### src/rtl/spi_master_gen_if.sv
// Memory-mapped register bus for the SPI master.
//   i_memAddr    : register select within the 4-word window
//   i_memDataIn  : write data
//   i_memWrEn    : one-cycle write strobe
//   o_memDataOut : combinational read data for i_memAddr
// The master modport is the processor side, the slave modport the peripheral.
interface spi_master_gen_if;
    logic [1:0]  i_memAddr;
    logic [15:0] i_memDataIn;
    logic        i_memWrEn;
    logic [15:0] o_memDataOut;

    modport master (
        output i_memAddr,
        output i_memDataIn,
        output i_memWrEn,
        input  o_memDataOut
    );

    modport slave (
        input  i_memAddr,
        input  i_memDataIn,
        input  i_memWrEn,
        output o_memDataOut
    );
endinterface

### src/rtl/spi_master_gen.sv
// Parametrised SPI master (mode 0) for the storage chip, memory mapped.
// Ports:
//   i_clk, i_rst      : clock, synchronous active-high reset
//   mem               : register bus (STATUS / LOCK / DATA / CFG)
//   i_spiMISO         : serial data from the chip
//   o_spiMOSI         : serial data to the chip (MSB of DATA)
//   o_spiSclk         : registered serial clock, idles low
//   o_spiEn           : chip enable, high while LOCK holds the key
//   o_spiHold         : high while no transfer is in progress
//   i_smIsBooted      : processor boot complete
//   i_smStartPause    : pause request from the state machine
//   o_smNowPaused     : pause acknowledge
module spi_master_gen #(
    parameter int          DATA_W = 8,
    parameter int          DIV_W  = 4,
    parameter logic [15:0] KEY    = 16'h2024
) (
    input  logic             i_clk,
    input  logic             i_rst,
    spi_master_gen_if.slave  mem,
    input  logic             i_spiMISO,
    output logic             o_spiMOSI,
    output logic             o_spiSclk,
    output logic             o_spiEn,
    output logic             o_spiHold,
    input  logic             i_smIsBooted,
    input  logic             i_smStartPause,
    output logic             o_smNowPaused
);

    localparam logic [1:0] ST_IDLE = 2'd0;
    localparam logic [1:0] ST_LOW  = 2'd1;
    localparam logic [1:0] ST_HIGH = 2'd2;

    logic [1:0]        state_reg;
    logic [15:0]       lock_reg;
    logic [DATA_W-1:0] data_reg;
    logic [DIV_W-1:0]  div_reg;
    logic [DIV_W-1:0]  dcnt_reg;
    logic [4:0]        bcnt_reg;
    logic              sample_reg;
    logic              sclk_reg;
    logic              done_reg;
    logic              abort_reg;
    logic              pause_reg;

    logic              idle;
    logic              unlocked;
    logic              do_pause;
    logic              start;
    logic              wr_status;
    logic              wr_lock;
    logic              wr_data;
    logic              wr_cfg;
    logic [DATA_W-1:0] shifted;
    logic [15:0]       rd_data;

    assign idle      = (state_reg == ST_IDLE);
    assign unlocked  = (lock_reg == KEY);
    assign do_pause  = ~i_smIsBooted | i_smStartPause | pause_reg;

    assign wr_status = mem.i_memWrEn && (mem.i_memAddr == 2'b00);
    assign wr_lock   = mem.i_memWrEn && (mem.i_memAddr == 2'b01);
    assign wr_data   = mem.i_memWrEn && (mem.i_memAddr == 2'b10);
    assign wr_cfg    = mem.i_memWrEn && (mem.i_memAddr == 2'b11);
    assign start     = wr_data && idle && unlocked && !do_pause;

    // One-bit transfers have nothing to shift: the sampled bit is the word.
    generate
        if (DATA_W == 1) begin : g_shift_w1
            assign shifted = sample_reg;
        end else begin : g_shift_wn
            assign shifted = {data_reg[DATA_W-2:0], sample_reg};
        end
    endgenerate

    always_ff @(posedge i_clk) begin
        if (i_rst) begin
            state_reg  <= ST_IDLE;
            lock_reg   <= '0;
            data_reg   <= '0;
            div_reg    <= '0;
            dcnt_reg   <= '0;
            bcnt_reg   <= '0;
            sample_reg <= 1'b0;
            sclk_reg   <= 1'b0;
            done_reg   <= 1'b0;
            abort_reg  <= 1'b0;
            pause_reg  <= 1'b0;
        end else begin
            pause_reg <= i_smStartPause & idle;

            // Clears come first so a same-cycle set below overrides them.
            if (wr_status) begin
                if (mem.i_memDataIn[13]) done_reg  <= 1'b0;
                if (mem.i_memDataIn[12]) abort_reg <= 1'b0;
            end
            if (wr_lock) begin
                lock_reg <= mem.i_memDataIn;
            end
            if (wr_cfg && idle) begin
                div_reg <= mem.i_memDataIn[DIV_W-1:0];
            end

            if (!idle && !unlocked) begin
                // Relocked mid-transfer: drop everything, keep partial DATA.
                state_reg <= ST_IDLE;
                sclk_reg  <= 1'b0;
                abort_reg <= 1'b1;
            end else begin
                case (state_reg)
                    ST_IDLE: begin
                        if (start) begin
                            data_reg  <= mem.i_memDataIn[DATA_W-1:0];
                            state_reg <= ST_LOW;
                            dcnt_reg  <= '0;
                            bcnt_reg  <= '0;
                            sclk_reg  <= 1'b0;
                        end
                    end
                    ST_LOW: begin
                        if (dcnt_reg == div_reg) begin
                            sample_reg <= i_spiMISO;
                            sclk_reg   <= 1'b1;
                            dcnt_reg   <= '0;
                            state_reg  <= ST_HIGH;
                        end else begin
                            dcnt_reg <= dcnt_reg + 1'b1;
                        end
                    end
                    ST_HIGH: begin
                        if (dcnt_reg == div_reg) begin
                            // MOSI (DATA MSB) moves only here, on the falling edge.
                            data_reg <= shifted;
                            sclk_reg <= 1'b0;
                            dcnt_reg <= '0;
                            bcnt_reg <= bcnt_reg + 1'b1;
                            if (bcnt_reg == 5'(DATA_W - 1)) begin
                                state_reg <= ST_IDLE;
                                done_reg  <= 1'b1;
                            end else begin
                                state_reg <= ST_LOW;
                            end
                        end else begin
                            dcnt_reg <= dcnt_reg + 1'b1;
                        end
                    end
                    default: begin
                        state_reg <= ST_IDLE;
                        sclk_reg  <= 1'b0;
                    end
                endcase
            end
        end
    end

    always_comb begin
        rd_data = '0;
        case (mem.i_memAddr)
            2'b00:   rd_data[15:12] = {idle, unlocked, done_reg, abort_reg};
            2'b01:   rd_data = lock_reg;
            2'b10:   rd_data[DATA_W-1:0] = data_reg;
            default: rd_data[DIV_W-1:0] = div_reg;
        endcase
    end

    assign mem.o_memDataOut = rd_data;
    assign o_spiMOSI        = data_reg[DATA_W-1];
    assign o_spiSclk        = sclk_reg;
    assign o_spiEn          = unlocked;
    assign o_spiHold        = idle;
    assign o_smNowPaused    = pause_reg;

endmodule

### src/flat_wrapper.sv
// flat-port wrapper written by rule: the top's interface ports become plain ports
module spi_master_gen_flat 
#(
    parameter int          DATA_W = 8,
    parameter int          DIV_W  = 4,
    parameter logic [15:0] KEY    = 16'h2024
)
  (i_clk, i_rst, i_spiMISO, o_spiMOSI, o_spiSclk, o_spiEn, o_spiHold, i_smIsBooted, i_smStartPause, o_smNowPaused, mem_i_memAddr, mem_i_memDataIn, mem_i_memWrEn, mem_o_memDataOut);
  spi_master_gen_if mem_i ();
  input  logic i_clk;
  input  logic i_rst;
  input  logic i_spiMISO;
  output logic o_spiMOSI;
  output logic o_spiSclk;
  output logic o_spiEn;
  output logic o_spiHold;
  input  logic i_smIsBooted;
  input  logic i_smStartPause;
  output logic o_smNowPaused;
  input wire logic [$bits(mem_i.i_memAddr)-1:0] mem_i_memAddr;
  input wire logic [$bits(mem_i.i_memDataIn)-1:0] mem_i_memDataIn;
  input wire logic [$bits(mem_i.i_memWrEn)-1:0] mem_i_memWrEn;
  output wire logic [$bits(mem_i.o_memDataOut)-1:0] mem_o_memDataOut;
  assign mem_i.i_memAddr = mem_i_memAddr;
  assign mem_i.i_memDataIn = mem_i_memDataIn;
  assign mem_i.i_memWrEn = mem_i_memWrEn;
  assign mem_o_memDataOut = mem_i.o_memDataOut;
  spi_master_gen #(.DATA_W(DATA_W), .DIV_W(DIV_W), .KEY(KEY)) u_core (.i_clk(i_clk), .i_rst(i_rst), .mem(mem_i), .i_spiMISO(i_spiMISO), .o_spiMOSI(o_spiMOSI), .o_spiSclk(o_spiSclk), .o_spiEn(o_spiEn), .o_spiHold(o_spiHold), .i_smIsBooted(i_smIsBooted), .i_smStartPause(i_smStartPause), .o_smNowPaused(o_smNowPaused));
endmodule
### config.mk
export PLATFORM = ihp-sg13g2
export DESIGN_NAME = spi_master_gen_flat
export DESIGN_NICKNAME = d
export VERILOG_FILES = /design/src/rtl/spi_master_gen_if.sv /design/src/rtl/spi_master_gen.sv /design/src/flat_wrapper.sv
export SDC_FILE = /design/constraint.sdc
export NUM_CORES = 1
export LEC_CHECK = 0
export BUFFER_PORTS_ARGS = -buffer_cell sg13g2_buf_2
export CAP_MARGIN = 30
export CORE_MARGIN = 20
export CORE_UTILIZATION = 30
export DETAILED_ROUTE_END_ITERATION = 10
export GPL_TIMING_DRIVEN = 0
export SETUP_SLACK_MARGIN = 0.2
export SYNTH_ARGS = -nofsm -noshare
export SYNTH_HDL_FRONTEND = slang
export SYNTH_SLANG_ARGS = --single-unit
### constraint.sdc
create_clock -name i_clk -period 1.1 [get_ports i_clk]
set_input_delay 0.165 -clock i_clk [delete_from_list [all_inputs] [get_ports i_clk]]
set_output_delay 0.165 -clock i_clk [all_outputs]
set_load 0.02 [all_outputs]
-- Yosys cells after proc, flatten, opt, wreduce, memory -nomap -nowiden
Cells that the tools add are included.
- register bits: 44
- bits in latches: 0
- bits in writable memories: 0
- ROM bits: 0
- word-level logic and storage cells: 85
- memories kept: 0
- add/sub/neg operators: 2
- multiply operators: 0
- div/mod/pow operators: 0
- order comparisons: 0
- eq/ne operators: 11
- shift-type cells: 0
- muxes and demuxes: 31
- bitwise logic cells: 5
- reduce and logical (&&, ||, !) cells: 25
- operators with widths (operator ; number):
    one-hot mux 4 bit (2 select lines) ; 3
    equality test 16 x 14 -> 1 bit (second input constant) ; 1
    two-way mux 8 bit ; 2
    one-hot mux 8 bit (2 select lines) ; 1
    two-way mux 1 bit ; 13
    two-way mux 4 bit ; 3
    one-hot mux 4 bit (3 select lines) ; 1
    two-way mux 5 bit ; 2
    one-hot mux 5 bit (2 select lines) ; 1
    logical AND 1 bit ; 9
    AND reduction 3 bit ; 3
    nonzero test 2 bit ; 4
    equality test 2 bit (second input constant) ; 3
    two-way mux 2 bit ; 3
    one-hot mux 2 bit (3 select lines) ; 1
    adder 5 x 1 -> 5 bit (second input constant) ; 1
    equality test 5 x 3 -> 1 bit (second input constant) ; 1
    adder 4 x 1 -> 4 bit (second input constant) ; 1
    equality test 2 x 1 -> 1 bit (second input constant) ; 2
    equality test 4 bit ; 1
    zero test 2 bit ; 2
    inequality test 2 x 1 -> 1 bit (second input constant) ; 2
    AND reduction 4 bit ; 1
    OR reduction 2 bit ; 2
    7 further kinds ; 11

-- Logic depth before layout (Yosys ltp)
Gate-level depths: netlist (run 1).
- word-level depth: 7
- gate-level depth with buffers: 9
- mapped depth without buffers: 7

-- Worst setup path after synthesis (run 1)
OpenSTA, ideal clock, no wires.
- path type: register to register
- start point: register u_core.state_reg[1]
- end point: register u_core.data_reg[7]
- setup time: 127 ps
- arrival time: 1114 ps
- required time: 973 ps
- setup slack: -141 ps
- stages on the path, launching flop included: 10
- path buffers: 2
- cell sequence: dfrbpq_1 > buf_2 > inv_2 > nand2_2 > inv_1 > and2_2 > nand3b_1 > buf_4 > nor2b_1 > nor3_2
- longest elaborated chain between the ends: 6
- elaborated cells between the ends (all ways): 13
- classes of those cells: eq/ne (3); mux (1); bitwise (1); reduce/logical (8)
- RTL lines (what ; line ; source):
    from (decl) ; spi_master_gen.sv:35 ; logic [1:0] state_reg;
    from (signal assigned) ; spi_master_gen.sv:79 ; state_reg <= ST_IDLE;
    from (signal assigned) ; spi_master_gen.sv:107 ; state_reg <= ST_IDLE;
    from (signal assigned) ; spi_master_gen.sv:115 ; state_reg <= ST_LOW;
    zero test 2 bit (*) ; spi_master_gen.sv:58 ; assign idle = (state_reg == ST_IDLE);
    via o_spiHold ; flat_wrapper.sv:16 ; output logic o_spiHold;
    logical AND 1 bit (3 in series) ; spi_master_gen.sv:66 ; assign start = wr_data && idle && unlocked && !do_pause;
    inequality test 2 bit (no source line) ; - ;
    AND reduction 4 bit (no source line) ; - ;
    to (signal assigned) ; spi_master_gen.sv:114 ; data_reg <= mem.i_memDataIn[DATA_W-1:0];
    to (signal assigned) ; spi_master_gen.sv:134 ; data_reg <= shifted;
    to (decl) ; spi_master_gen.sv:37 ; logic [DATA_W-1:0] data_reg;
The timed path passes the listed nets; every way through them passes the cells marked *.
A chain may end at the register's enable or synchronous reset.

-- Final worst setup path (run 1)
- start point: register u_core.lock_reg[14]
- end point: output port mem_o_memDataOut[14]
- longest elaborated chain between the ends: 2
- RTL lines (what ; line ; source):
    from (decl) ; spi_master_gen.sv:36 ; logic [15:0] lock_reg;
    from (signal assigned) ; spi_master_gen.sv:99 ; lock_reg <= mem.i_memDataIn;
    equality test 16 x 14 -> 1 bit ; spi_master_gen.sv:59 ; assign unlocked = (lock_reg == KEY);
    one-hot mux 4 bit (2 select lines) (*) ; spi_master_gen.sv:159 ; case (mem.i_memAddr)
    to (decl) ; flat_wrapper.sv:23 ; output wire logic [$bits(mem_i.o_memDataOut)-1:0] mem_o_memDataOut;
Mark *: on every way between the ends. The rest lies on a longest branch, timed or not.

==> results of run 1 <==
## metal layers
metal | vias to the layer above | wire length, um
Metal1 | 1314 | -
Metal2 | 1128 | 6330
Metal3 | 75 | 4490
Metal4 | 0 | 416
Metal5 | - | 0
## power breakdown
group	switching, uW	internal, uW
clock network	392	335
registers	13.2	2150
logic	140	134
## worst max-delay path, stage by stage, from the launching register on
cell and delay, ns:
dfrbpq_2 0.20, nor4_2 0.14, nand4_1 0.13, buf_2 0.12
buf_8 0.08, buf_8 0.07, o21ai_1 0.08, nor2b_2 0.13
buf_8 0.09
## logic make-up after synthesis
kind of cell    share of synthesized area
simple gates                        0.290
compound gates                      0.129
flops                               0.461
buf+inv                            0.0624
mux                                0.0437
xor+xnor                           0.0127
other cells                       0.00159
## placed cells by master, fill, tap and decap left out, types with 4 or more instances in the layout
cell / instances
a21oi_1: 31
a21oi_2: 5
a22oi_1: 11
and2_1: 5
buf_1: 29
buf_16: 4
buf_2: 43
buf_4: 20
buf_8: 25
dfrbpq_1: 18
dfrbpq_2: 25
inv_1: 16
inv_2: 4
mux2_1: 11
nand2_1: 32
nand2_2: 16
nand2b_1: 13
nand3_1: 8
nand4_1: 4
nor2_1: 14
nor2_2: 7
nor2b_1: 4
nor2b_2: 10
nor3_2: 14
nor4_2: 7
o21ai_1: 11
tiehi: 43
xnor2_1: 4
## area by class of cell
| type | count | area, um^2 | share of cell area |
|---|---|---|---|
| tie | 43 | 312 | 0.0466 |
| buffer | 19 | 350 | 0.0523 |
| clock buffer | 11 | 145 | 0.0217 |
| multi-input combinational | 221 | 2410 | 0.360 |
| inverter | 18 | 129 | 0.0192 |
| timing repair buffer | 91 | 1170 | 0.174 |
| sequential | 43 | 2150 | 0.321 |
| clock inverter | 5 | 27.2 | 0.00407 |
## what timing repair did
item                       CTS  global route
setup buffers               18            15
gates resized for setup     64            48
pin swaps                   11            19
setup endpoints to repair   57            55
## stage by stage
step	utilization	total power [uW]
after floorplan	-	2310
after global placement	0.384	2390
after detailed placement	0.392	2400
after CTS	0.440	3140
after global routing	0.465	3270
final	0.465	3160
## worst min path at each step
stage / from / end / slack [ns]
5_1_grt: mem_i_memDataIn[14] / u_core.lock_reg[14] / 0.07
3_5_place_dp: u_core.abort_reg / u_core.abort_reg / 0.30
6_report: mem_i_memDataIn[9] / u_core.lock_reg[9] / 0.1
4_1_cts: mem_i_memDataIn[15] / u_core.lock_reg[15] / 0.09
3_3_place_gp: u_core.abort_reg / u_core.abort_reg / 0.30
2_1_floorplan: i_smStartPause / u_core.o_smNowPaused / 0.27
==> impl_metrics.env, run 1 <==
export IMPL_crit_path_end="mem_o_memDataOut[14]"
export IMPL_post_place_ws_ns=-0.554
export IMPL_fp_dieArea_um2=26700
export IMPL_synthDistinctLibCells=33
export IMPL_synth_cells=302
export IMPL_hold_viol=0
export IMPL_die_h_um=163
export IMPL_n_tap_cell=0
export IMPL_grt_overflow=0
export IMPL_r2r_cells=10
export IMPL_fillers=859
export IMPL_seq_area_frac_synth=0.461
export IMPL_start_util=0.317
export IMPL_synth_top_cell_by_area="dfrbpq_1"
export IMPL_cp_data_arrival_time_ns=1.27
export IMPL_maxSlewViolCount=0
export IMPL_dr_total_vias=2517
export IMPL_start_kind="register"
export IMPL_period_share=1.31
export IMPL_p_leak_uw=0.527
export IMPL_vias_per_cell=5.58
export IMPL_ys_ff_latch=43
export IMPL_end_kind="primary output"
export IMPL_dp_cells=402
export IMPL_hold_depth=3
export IMPL_io_buffer_count=42
export IMPL_cts_root_buf="buf_4"
export IMPL_grt_pass1_wl_um=17200
export IMPL_timing_hold_ws_ns=0.0970
export IMPL_outcome="complete, but fails checks"
export IMPL_num_antenna_cells=0
export IMPL_fin_ws_ns=-0.338
export IMPL_ir_drop_uv=9030
export IMPL_antenna_found_initial=0
export IMPL_pin_count=45
export IMPL_clock_skew_ns=0.00539
export IMPL_r2r_slack_ns=-0.27
export IMPL_yosys_most_used_dff="dfrbpq_1"
export IMPL_rsz0062_at_grt="yes"
export IMPL_wl_per_cell_um=24.9
export IMPL_worst_pin_slew_ns=0.316
export IMPL_cp_data_required_time_ns=0.94
export IMPL_postCtsHoldBufs=0
export IMPL_slew_headroom=0.874
export IMPL_ys_top_cells_by_count="47 x nand2_1, 43 x dfrbpq_1, 36 x a21oi_1, 21 x nor2_1, 15 x inv_1"
export IMPL_syn_avg_cell_area_um2=15.1
export IMPL_powerDensity_nw_per_um2=472
export IMPL_rr_startpoint="u_core.lock_reg[14]"
export IMPL_grt_util_metal2=0.150
export IMPL_setup_worst_path_class="register to primary output"
export IMPL_ys_warn_count=1
export IMPL_hpwl_um=8280
export IMPL_clk_pin_slew_ns=0.05
export IMPL_cp_max_fo=3
export IMPL_synth_area_um2=4570
export IMPL_drv_fanout=0
export IMPL_gr_usage_metal3=0.0844
export IMPL_cts_buffers=9
export IMPL_finalNetCount=470
export IMPL_r2r_end="u_core.state_reg[0]"
export IMPL_row_count=31
export IMPL_yosys_area_top_type_share=0.461
export IMPL_fmax_ghz=0.696
export IMPL_startpoint="u_core.lock_reg[14]"
export IMPL_chipWidth_um=163
export IMPL_grt_util_metal4=0.00326
export IMPL_cts_sinks=43
export IMPL_detail_route_antenna_nets=0
export IMPL_cts_buffer_depth=2
export IMPL_first_global_vias=2540
export IMPL_drt_initial_drc_count=146
export IMPL_tns_ns=-4.90
export IMPL_finalSetupViolCount=23
export IMPL_core_um2=14400
export IMPL_period_minus_slack_ns=1.44
export IMPL_largest_register_ffs=16
export IMPL_synthTopCellsByArea="dfrbpq_1 46%, nand2_1 7.5%, a21oi_1 7.2%"
export IMPL_areaGrowthSynthToFinish_pct=46.6
export IMPL_htree_levels=3
export IMPL_grt_max_degree=9
export IMPL_place_gp_congestion=0.478
export IMPL_drt_pass1_iterations=4
export IMPL_yosysMostFrequentCell="nand2_1"
export IMPL_stdcell_area_um2=6700
export IMPL_cts_tree="done"
export IMPL_worstHoldPathType="input pin to register"
export IMPL_dpl_cell_area_um2=5640
export IMPL_drcViolationCount=0
export IMPL_grt_busiest_layer="Metal2"
export IMPL_track_usage=0.0574
export IMPL_drt_wl_total_um=11200
export IMPL_drv_cap=0
export IMPL_drive_gt1_frac=0.408
export IMPL_stdcell_count=451
export IMPL_insertion_delay_ns=0.24
export IMPL_failed_checks="setup timing"
No activity file was read; power rests on OpenSTA's default activity.
==> run 2, diff against run 1 <==
CORE_UTILIZATION = 25   (was 30)
==> impl_metrics.env, run 2 (same netlist as run 1, synthesis figures left out) <==
export IMPL_start_kind="register"
export IMPL_metal2Wirelength_um=6590
export IMPL_post_place_ws_ns=-0.684
export IMPL_hpwl_um=8480
export IMPL_htree_levels=3
export IMPL_postCtsHoldBufs=0
export IMPL_drive_gt1_frac=0.413
export IMPL_drv_fanout=0
export IMPL_cp_data_arrival_time_ns=1.53
export IMPL_maxSlewViolCount=0
export IMPL_fin_ws_ns=-0.319
export IMPL_grt_pass1_wl_um=17200
export IMPL_cts_buffers=9
export IMPL_die_h_um=175
export IMPL_stdcell_area_um2=7050
export IMPL_p_leak_uw=0.727
export IMPL_detail_route_antenna_nets=0
export IMPL_worstHoldPathType="input pin to register"
export IMPL_clk_pin_slew_ns=0.05
export IMPL_powerDensity_nw_per_um2=450
export IMPL_drcViolationCount=0
export IMPL_final_common_cell="tiehi"
export IMPL_core_um2=17800
export IMPL_period_share=1.29
export IMPL_end_kind="register"
export IMPL_place_gp_congestion=0.502
export IMPL_largest_register_ffs=16
export IMPL_cp_data_required_time_ns=1.21
export IMPL_areaGrowthSynthToFinish_pct=54.5
export IMPL_dr_total_vias=2564
export IMPL_num_antenna_cells=0
export IMPL_start_util=0.256
export IMPL_n_tap_cell=0
export IMPL_cp_max_fo=2
export IMPL_outcome="complete, but fails checks"
export IMPL_cts_buffer_depth=2
export IMPL_drv_cap=0
export IMPL_seq_area_um2=2150
export IMPL_first_global_vias=2543
export IMPL_chipWidth_um=175
export IMPL_fp_dieArea_um2=30700
export IMPL_io_buffer_count=42
export IMPL_failed_checks="setup timing"
export IMPL_grt_max_degree=9
export IMPL_fmax_ghz=0.705
export IMPL_dr_wl_metal3_um=4810
export IMPL_row_count=35
export IMPL_drt_pass1_iterations=4
export IMPL_layout_common_cells="43 x tiehi, 39 x buf_2, 34 x buf_1, 30 x nand2_1, 29 x buf_8"
export IMPL_dpl_cell_area_um2=5640
export IMPL_ir_drop_uv=11600
export IMPL_hold_viol=0
export IMPL_period_minus_slack_ns=1.42
export IMPL_r2r_slack_ns=-0.32
export IMPL_insertion_delay_ns=0.24
export IMPL_clock_skew_ns=0.00660
export IMPL_pin_count=45
export IMPL_grt_overflow=0
export IMPL_cts_root_buf="buf_4"
export IMPL_worst_pin_slew_ns=0.338
export IMPL_multi_input_area_um2=2420
export IMPL_cts_sinks=43
export IMPL_antenna_found_initial=0
export IMPL_slew_headroom=0.865
export IMPL_finalNetCount=479
export IMPL_finalSetupViolCount=25
export IMPL_fillers=1114
export IMPL_wl_metal4_um=363
export IMPL_rsz0062_at_grt="yes"
export IMPL_track_usage=0.0503
export IMPL_vias_per_cell=5.57
export IMPL_stdcell_count=460
export IMPL_setup_worst_path_class="register to register"
export IMPL_cts_tree="done"
export IMPL_wl_per_cell_um=25.6
export IMPL_drt_wl_total_um=11800
export IMPL_p_total_uw=3170
export IMPL_dp_cells=402
export IMPL_drt_initial_drc_count=98
-- run 2: cell count changes in the layout (fill, tap and decap cells not counted), moves of 2 or more --
cell,before,now
buf_16,4,10
buf_1,29,34
buf_2,43,39
buf_8,25,29
a21oi_1,31,28
a21oi_2,5,8
inv_2,4,1
buf_4,20,18
nand2_1,32,30
nand2_2,16,18
nor3_1,2,4
nor3_2,14,12
-- run 2: power breakdown --
group          switching (uW)  internal (uW)
Sequential               13.0           2150
Combinational             149            146
Clock                     383            335
-- run 2: worst paths after layout --
path,startpoint,cells after the start,end
worst max-delay path,u_core.lock_reg[2],11,u_core.bcnt_reg[2]
worst min-delay path,mem_i_memDataIn[14],3,u_core.lock_reg[14]
worst max register to register,u_core.lock_reg[2],11,u_core.bcnt_reg[2]
worst min register to register,u_core.abort_reg,2,u_core.abort_reg
-- run 2: per-stage QoR --
stage / TNS, ns / util / hold slack, ns
3_5_place_dp: -15.64 / 0.316 / 0.302
6_report: -5.96 / 0.395 / 0.0995
3_3_place_gp: -6.62 / 0.310 / 0.298
2_1_floorplan: -0.749 / - / 0.267
5_1_grt: -8.10 / 0.395 / 0.0785
4_1_cts: -4.93 / 0.369 / 0.0874
-- run 2: routing by layer --
metal / vias up / GRT usage / part of all wire
Metal3: 62 / 0.0758 / 0.41
Metal5: - / 0 / 0
Metal1: 1331 / - / -
Metal4: 0 / 0 / 0.031
Metal2: 1171 / 0.132 / 0.56
-- run 2: worst max-delay path, stage by stage, from the launching register on --
cell,delay [ns]
dfrbpq_2,0.20
inv_4,0.03
nor4_2,0.13
nand4_1,0.14
buf_4,0.12
buf_8,0.08
buf_16,0.07
buf_8,0.07
nor4_2,0.15
buf_2,0.13
nand3_1,0.08
o21ai_1,0.10
-- run 2: cell type report --
| cell class | instances | share of cell area |
|---|---|---|
| plain buffers | 19 | 0.0520 |
| clock buffers | 11 | 0.0206 |
| clock inverters | 5 | 0.00386 |
| inverters | 18 | 0.0201 |
| multi-input cells | 221 | 0.343 |
| flip-flops and latches | 43 | 0.305 |
| tie cells | 43 | 0.0442 |
| repair buffers | 100 | 0.211 |
-- run 2: timing repair --
item	4_1_cts	5_1_grt
resized for setup	89	47
setup endpoints to repair	58	56
pin swaps	15	19
setup buffers	25	17
